--- src/rtl/kvs_axi_read_master.sv ---
// AXI4 read master: issues AR bursts over a contiguous byte range and streams the
// returned R beats straight onto a 512-bit AXI4-Stream with a bounded outstanding count.
module kvs_axi_read_master #(
  parameter int unsigned C_M_AXI_ADDR_WIDTH = 64,
  parameter int unsigned C_M_AXI_DATA_WIDTH = 512,
  parameter int unsigned C_XFER_SIZE_WIDTH  = 32,
  parameter int unsigned C_BURST_LEN        = 64,
  parameter int unsigned C_MAX_OUTSTANDING  = 16
) (
  input  logic                          aclk,
  input  logic                          areset_n,
  input  logic                          ctrl_start,
  input  logic [C_M_AXI_ADDR_WIDTH-1:0] ctrl_addr_offset,
  input  logic [C_XFER_SIZE_WIDTH-1:0]  ctrl_xfer_size_in_bytes,
  output logic                          ctrl_done,
  output logic                          m_axi_arvalid,
  input  logic                          m_axi_arready,
  output logic [C_M_AXI_ADDR_WIDTH-1:0] m_axi_araddr,
  output logic [7:0]                    m_axi_arlen,
  input  logic                          m_axi_rvalid,
  output logic                          m_axi_rready,
  input  logic [C_M_AXI_DATA_WIDTH-1:0] m_axi_rdata,
  input  logic                          m_axi_rlast,
  output logic                          m_axis_tvalid,
  input  logic                          m_axis_tready,
  output logic                          m_axis_tlast,
  output logic [C_M_AXI_DATA_WIDTH-1:0] m_axis_tdata
);

  localparam int unsigned NW = C_XFER_SIZE_WIDTH - 5;
  localparam int unsigned CW = $clog2(C_MAX_OUTSTANDING + 1);
  localparam logic [NW-1:0] BURST_BEATS = NW'(C_BURST_LEN);
  localparam logic [CW-1:0] MAX_OUT = CW'(C_MAX_OUTSTANDING);
  localparam logic [C_M_AXI_ADDR_WIDTH-1:0] BURST_STRIDE = C_M_AXI_ADDR_WIDTH'(C_BURST_LEN * 64);
  localparam logic [C_M_AXI_ADDR_WIDTH-1:0] OFS_MASK = BURST_STRIDE - C_M_AXI_ADDR_WIDTH'(1);

  typedef enum logic [1:0] {IDLE, RUN, DONE} state_t;

  state_t                 state;
  logic [NW-1:0]          n_beats;
  logic [NW-1:0]          ar_rem;
  logic [NW-1:0]          beat_cnt;
  logic [CW-1:0]          outstanding;

  logic [C_XFER_SIZE_WIDTH:0]    size_round;
  logic [NW-1:0]                 n_start;
  logic [C_M_AXI_ADDR_WIDTH-1:0] base_aligned;
  logic                          run;
  logic                          ar_hs;
  logic                          t_hs;
  logic                          r_last_hs;
  logic                          ar_slot_free;
  logic [NW-1:0]                 rem_next;
  logic [CW-1:0]                 cnt_next;
  logic                          issue_next;

  function automatic logic [7:0] burst_arlen(input logic [NW-1:0] rem);
    if (rem >= BURST_BEATS) return 8'(C_BURST_LEN - 1);
    else                    return 8'(rem - NW'(1));
  endfunction

  assign size_round   = {1'b0, ctrl_xfer_size_in_bytes} + (C_XFER_SIZE_WIDTH + 1)'(63);
  assign n_start      = NW'(size_round >> 6);
  assign base_aligned = ctrl_addr_offset & ~OFS_MASK;

  assign run           = (state == RUN);
  assign m_axis_tvalid = m_axi_rvalid & run;
  assign m_axi_rready  = m_axis_tready & run;
  assign m_axis_tdata  = m_axi_rdata;
  assign m_axis_tlast  = m_axis_tvalid & (beat_cnt == n_beats - NW'(1));

  assign t_hs         = m_axis_tvalid & m_axis_tready;
  assign r_last_hs    = t_hs & m_axi_rlast;
  assign ar_hs        = m_axi_arvalid & m_axi_arready;
  assign ar_slot_free = ~m_axi_arvalid | m_axi_arready;

  // Look-ahead of remaining beats and outstanding count so a new AR can follow
  // an accepted one in the very next cycle.
  always_comb begin
    rem_next = ar_rem;
    if (ar_hs) rem_next = ar_rem - (NW'(m_axi_arlen) + NW'(1));
    cnt_next = outstanding;
    if (ar_hs && !r_last_hs)      cnt_next = outstanding + CW'(1);
    else if (!ar_hs && r_last_hs) cnt_next = outstanding - CW'(1);
    issue_next = (rem_next != '0) && (cnt_next < MAX_OUT);
  end

  always_ff @(posedge aclk) begin
    if (!areset_n) begin
      state         <= IDLE;
      ctrl_done     <= 1'b0;
      m_axi_arvalid <= 1'b0;
      m_axi_araddr  <= '0;
      m_axi_arlen   <= '0;
      n_beats       <= '0;
      ar_rem        <= '0;
      beat_cnt      <= '0;
      outstanding   <= '0;
    end else begin
      case (state)
        IDLE: begin
          ctrl_done <= 1'b0;
          if (ctrl_start) begin
            n_beats      <= n_start;
            ar_rem       <= n_start;
            beat_cnt     <= '0;
            outstanding  <= '0;
            m_axi_araddr <= base_aligned;
            m_axi_arlen  <= burst_arlen(n_start);
            if (n_start == '0) begin
              state <= DONE;
            end else begin
              state         <= RUN;
              m_axi_arvalid <= 1'b1;
            end
          end
        end
        RUN: begin
          outstanding <= cnt_next;
          ar_rem      <= rem_next;
          if (ar_hs) m_axi_araddr <= m_axi_araddr + BURST_STRIDE;
          if (ar_slot_free) begin
            m_axi_arvalid <= issue_next;
            if (issue_next) m_axi_arlen <= burst_arlen(rem_next);
          end
          if (t_hs) begin
            beat_cnt <= beat_cnt + NW'(1);
            if (m_axis_tlast) begin
              state         <= DONE;
              ctrl_done     <= 1'b1;
              m_axi_arvalid <= 1'b0;
            end
          end
        end
        DONE: begin
          // Entered with done already high from RUN; an empty transfer arrives
          // with done low and spends one extra cycle here to raise it.
          m_axi_arvalid <= 1'b0;
          if (ctrl_done) begin
            ctrl_done <= 1'b0;
            state     <= IDLE;
          end else begin
            ctrl_done <= 1'b1;
          end
        end
        default: state <= IDLE;
      endcase
    end
  end

endmodule

--- config.mk ---
export PLATFORM = ihp-sg13g2
export DESIGN_NAME = kvs_axi_read_master
export DESIGN_NICKNAME = d
export VERILOG_FILES = /design/src/rtl/kvs_axi_read_master.sv
export SDC_FILE = /design/constraint.sdc
export NUM_CORES = 1
export LEC_CHECK = 0
export ABC_CLOCK_PERIOD_IN_PS = 4600
export BUFFER_PORTS_ARGS = -buffer_cell sg13g2_buf_2
export CAP_MARGIN = 20
export CORE_AREA = 17 17 398 401
export DETAILED_ROUTE_END_ITERATION = 12
export DIE_AREA = 0 0 415 418
export GPL_TIMING_DRIVEN = 0
export PLACE_DENSITY = 0.34
export SLEW_MARGIN = 15
export SYNTH_ARGS = -nofsm -noshare
export SYNTH_HDL_FRONTEND = slang
export SYNTH_SLANG_ARGS = --single-unit
--- constraint.sdc ---
create_clock -name aclk -period 4.6 [get_ports aclk]
set_input_delay 0.92 -clock aclk [delete_from_list [all_inputs] [get_ports aclk]]
set_output_delay 0.92 -clock aclk [all_outputs]
set_load 0.05 [all_outputs]
[Word level (Yosys, flattened, before mapping)]
Index checks and enable logic that the tools add are counted.
Word-level totals
  register bits after elaboration: 162
  word-level logic and storage cells: 94
  output and inout bits: 589
Operators by class
  bitwise operators: 8
  reductions and logical operators: 18
  magnitude comparators: 3
  eq/ne operators: 11
  add/sub/neg operators: 10
  muxes and demuxes: 35
Operator list (number)
  2-to-1 mux 64 bit: 2
  case mux 64 bit (2 select lines): 1
  2-to-1 mux 27 bit: 4
  case mux 27 bit (2 select lines): 2
  adder 64 x 13 -> 64 bit (second input constant): 1
  >= comparator 27 x 7 -> 1 bit (second input constant): 2
  2-to-1 mux 8 bit: 5
  adder 32 x 6 -> 33 bit (second input constant): 1
  adder 27 x 1 -> 27 bit (second input constant): 1
  equality test 27 bit: 1
  logical NOT 27 bit: 1
  nonzero test 27 bit: 1
  subtractor 27 x 1 -> 27 bit (second input constant): 1
  subtractor 27 x 9 -> 27 bit: 1
  case mux 8 bit (2 select lines): 1
  subtractor 8 x 1 -> 8 bit (second input constant): 2
  2-to-1 mux 5 bit: 3
  AND reduction 3 bit: 4
  2-to-1 mux 2 bit: 5
  case mux 5 bit (2 select lines): 1
  adder 8 x 1 -> 9 bit (second input constant): 1
  2-to-1 mux 1 bit: 8
  inequality test 2 x 1 -> 1 bit (second input constant): 4
  inequality test 2 bit (second input constant): 4
  other kinds (17): 28

[Longest topological paths before layout]
  word-level depth: 13
  gate-level depth with buffers: 16
  gate-level depth less buffers: 10

[Worst setup path before layout]
No wires, ideal clock.
  kind: input to output
  start point: input m_axi_rvalid
  end point: output m_axis_tlast
  path slack: 1489 ps
  stages: 7
  arrival: 2191 ps
  path buffers: 0
  cell sequence: and2_1 -> nand2_1 -> nor3_1 -> nand3b_1 -> nor4_1 -> nand3_1 -> nor3_1
Between the ends
  cells in the longest elaborated chain, start to end: 2
Ends and longest elaborated chain
  start: declaration: RTL line 20  | input logic m_axi_rvalid,
  bitwise AND 1 bit: RTL line 67  | assign m_axis_tvalid = m_axi_rvalid & run;
  bitwise AND 1 bit: RTL line 70  | assign m_axis_tlast = m_axis_tvalid & (beat_cnt == n_beats - NW'(1));
  end: declaration: RTL line 26  | output logic m_axis_tlast,
No other way between the ends.

[Worst setup path after layout]
  start point: register n_beats[0]
  end point: output m_axis_tlast
Between the ends
  cells in the longest elaborated chain, start to end: 3
Ends and longest elaborated chain
  start: declaration: RTL line 40  | logic [NW-1:0] n_beats;
  start signal: assignment: RTL line 104  | n_beats <= n_start;
  subtractor 27 x 1 -> 27 bit: RTL line 70
  equality test 27 bit: RTL line 70
  bitwise AND 1 bit: RTL line 70
No other way between the ends.

==> results.json <==
{
  "final_design_area_no_fill_um2": 33900,
  "synthToLayoutAreaGrowth_pct": 41.8,
  "antenna_left": 0,
  "crit_fanout": 7,
  "h-tree-depth": 5,
  "path_clk_slew_ps": 20,
  "ys_seq_area_share_pct": 30.6,
  "port_buffers": 665,
  "fp-row-count": 101,
  "min_path_type": "reg -> reg",
  "clock_latency_ps": 300,
  "final_common_cell": "buf_1",
  "tightest_slew_ps": 623,
  "clock.fmax_ghz": 0.302,
  "grtUsagemetal3_pct": 13.5,
  "cts_post_setup_buffers_inserted": 0,
  "start_kind": "register",
  "routedWlPerCell_um": 37.5,
  "dr_total_vias": 15400,
  "vias_per_cell": 5.21,
  "fin_nets": 3562,
  "synth.distinct_cells": 41,
  "startpoint": "n_beats[0]",
  "crit_end": "m_axis_tlast",
  "grt_busiest_layer": "Metal2",
  "netlist_instances": 2000,
  "metal2_usage_pct": 18.2,
  "hold_viol_final": 0,
  "finalPower_mw": 5.46,
  "routabilityCongestion": 0.646,
  "layout_min_cycle_time_ps": 3310,
  "r2r-start": "m_axi_arvalid",
  "post-synth-top-area-fraction_pct": 30.6,
  "finalMaxSlewViolations": 0,
  "outcome": "finished, violations left",
  "endpoint_kind": "output port",
  "grt_start_max_net_pins": 17,
  "setup_viol": 0,
  "r2r_slack_ps": 1890,
  "vdd_drop_max_mv": 2.95,
  "final_cell_mix": "buf_1, buf_2, nor2_1",
  "cts_root_buffer": "buf_16",
  "clock_skew_ps": 7.22,
  "grt_pass1_wl_um": 150000,
  "r2r_cells": 14,
  "violations": "max-fanout violations",
  "worst_slack_ps": 1290,
  "slew-limit-headroom_pct": 75.2,
  "syn_area_um2": 23900,
  "cts.path.max_buffers": 3,
  "fp.dieW_um": 415,
  "critPathRequiredTime_ps": 3680,
  "num_tap_cells": 0,
  "n_fill_cell": 10600,
  "dieArea_um2": 173000,
  "p_per_area_nw_per_um2": 161,
  "synthTopCellsByArea": "dfrbpq_1, buf_1, nor2_1, o21ai_1, a21oi_1",
  "io_pins": 1204,
  "grtUsageTotal_pct": 7.87,
  "cp.arrival_ps": 2390,
  "die_h_um": 418,
  "pre_cts_ws_ps": 1110,
  "cts_tree": "done",
  "timing.hold.ws_ps": 314,
  "r2r-end": "m_axi_arlen[4]",
  "cts_resized": 0,
  "grt_overflow": 0,
  "cts.sinks": 149,
  "dpl_cell_area_um2": 31600,
  "drive_gt1_share_pct": 26.6,
  "n_antenna_cell": 0,
  "syn_avg_cell_area_um2": 11.9,
  "core-area_um2": 145000,
  "synthFlopType": "dfrbpq_1",
  "setup_tns_ps": 0,
  "finalCritPeriodShare_pct": 72.0,
  "synth_top_area_cell": "dfrbpq_1",
  "worst-setup-path-type": "reg -> out",
  "cap_violations": 0,
  "synth_seq_cells": 149,
  "power_leakage_nw": 7080,
  "cts_buffers": 49,
  "rsz0062_at_grt": "false",
  "finalWirelength_um": 111000,
  "route.detailed.drc": 0,
  "cts_hold_buf": 0,
  "drt_iter0_drc": 768,
  "drv_fanout": 1,
  "initial_utilization_pct": 16.4,
  "gr-usage-metal4_pct": 0.0949,
  "grt_pass1_vias": 16200,
  "antenna_found_initial": 0,
  "ys_warn_count": 1,
  "hpwl_um": 96900,
  "dr.pass1.iters": 4
}
## state kept, by name, summed over array words and instances (netlist names)
register,count
state,2
outstanding,5
m_axi_arlen,7
n_beats,27
ctrl_done,1
beat_cnt,27
m_axi_arvalid,1
m_axi_araddr,52
ar_rem,27
## through the flow
stage	instances	util (%)
detailed placement	2896	21.7
finish	2956	23.3
global placement	2824	21.4
floorplan	2159	-
CTS	2956	23.3
global route	2956	23.3
## per-layer routing
layer,vias to the layer above,routed length (µm)
Metal5,-,0
Metal4,0,1470
Metal3,187,51700
Metal2,7159,57700
Metal1,8047,-
## cells by family (layout without fill, tap and decap cells)
group | count (synthesis) | count (layout) | synth area share (%)
DFF | 149 | 149 | 30.6
AOI/OAI and AO/OA | 383 | 383 | 16.3
muxes | 9 | 9 | 0.683
and+or+nand+nor | 664 | 664 | 25.0
other | 2 | 161 | 0.0608
xor gates and xnor gates | 77 | 77 | 4.68
buffers and inverters | 716 | 1513 | 22.8
## critical path, stage by stage (launching register included)
cell and delay [ps]:
dfrbpq_1 230, nor4_2 300, and4_1 240, buf_8 90, nand3_1 170, nor3_1 150, mux2_1 220, nor3_1 140
nand3_1 110, nor3_1 210, buf_2 210
## Yosys cell counts, types with 22 or more instances
cell type / instances
buf_1: 620
nor2_1: 196
dfrbpq_1: 149
o21ai_1: 134
a21oi_1: 113
nand2_1: 113
a22oi_1: 69
nor3_1: 68
inv_1: 58
nand3_1: 46
a21o_1: 39
xnor2_1: 39
xor2_1: 38
and2_1: 34
nand4_1: 30
nand2b_1: 29
nor2b_1: 27
nor4_1: 23
a221oi_1: 22
## area by class of cell
class                      count  area [µm²]  area share, %
inverter                      58         316          0.932
buffer                       658        5120           15.1
sequential                   149        7300           21.5
tie                          161        1170           3.45
clock inverter                11        59.9          0.177
clock buffer                  49        2220           6.56
timing repair buffer         737        6560           19.3
multi-input combinational   1133       11100           32.9
## worst min path at each step
| stage | startpoint | end | cells after the start |
|---|---|---|---|
| floorplan | n_beats[26] | n_beats[26] | 2 |
| global placement | n_beats[26] | n_beats[26] | 2 |
| detailed placement | m_axi_araddr[34] | m_axi_araddr[34] | 2 |
| CTS | m_axi_araddr[34] | m_axi_araddr[34] | 2 |
| global route | m_axi_araddr[40] | m_axi_araddr[40] | 2 |
| finish | m_axi_araddr[17] | m_axi_araddr[17] | 2 |
## report_power, final
part	total [mW]	internal, mW	switching (mW)
registers	1.91	1.85	0.0574
clock network	2.17	1.55	0.610
logic	1.39	0.432	0.955
total	5.46	3.83	1.62
Note: power is estimated with default switching activity, not from simulation.
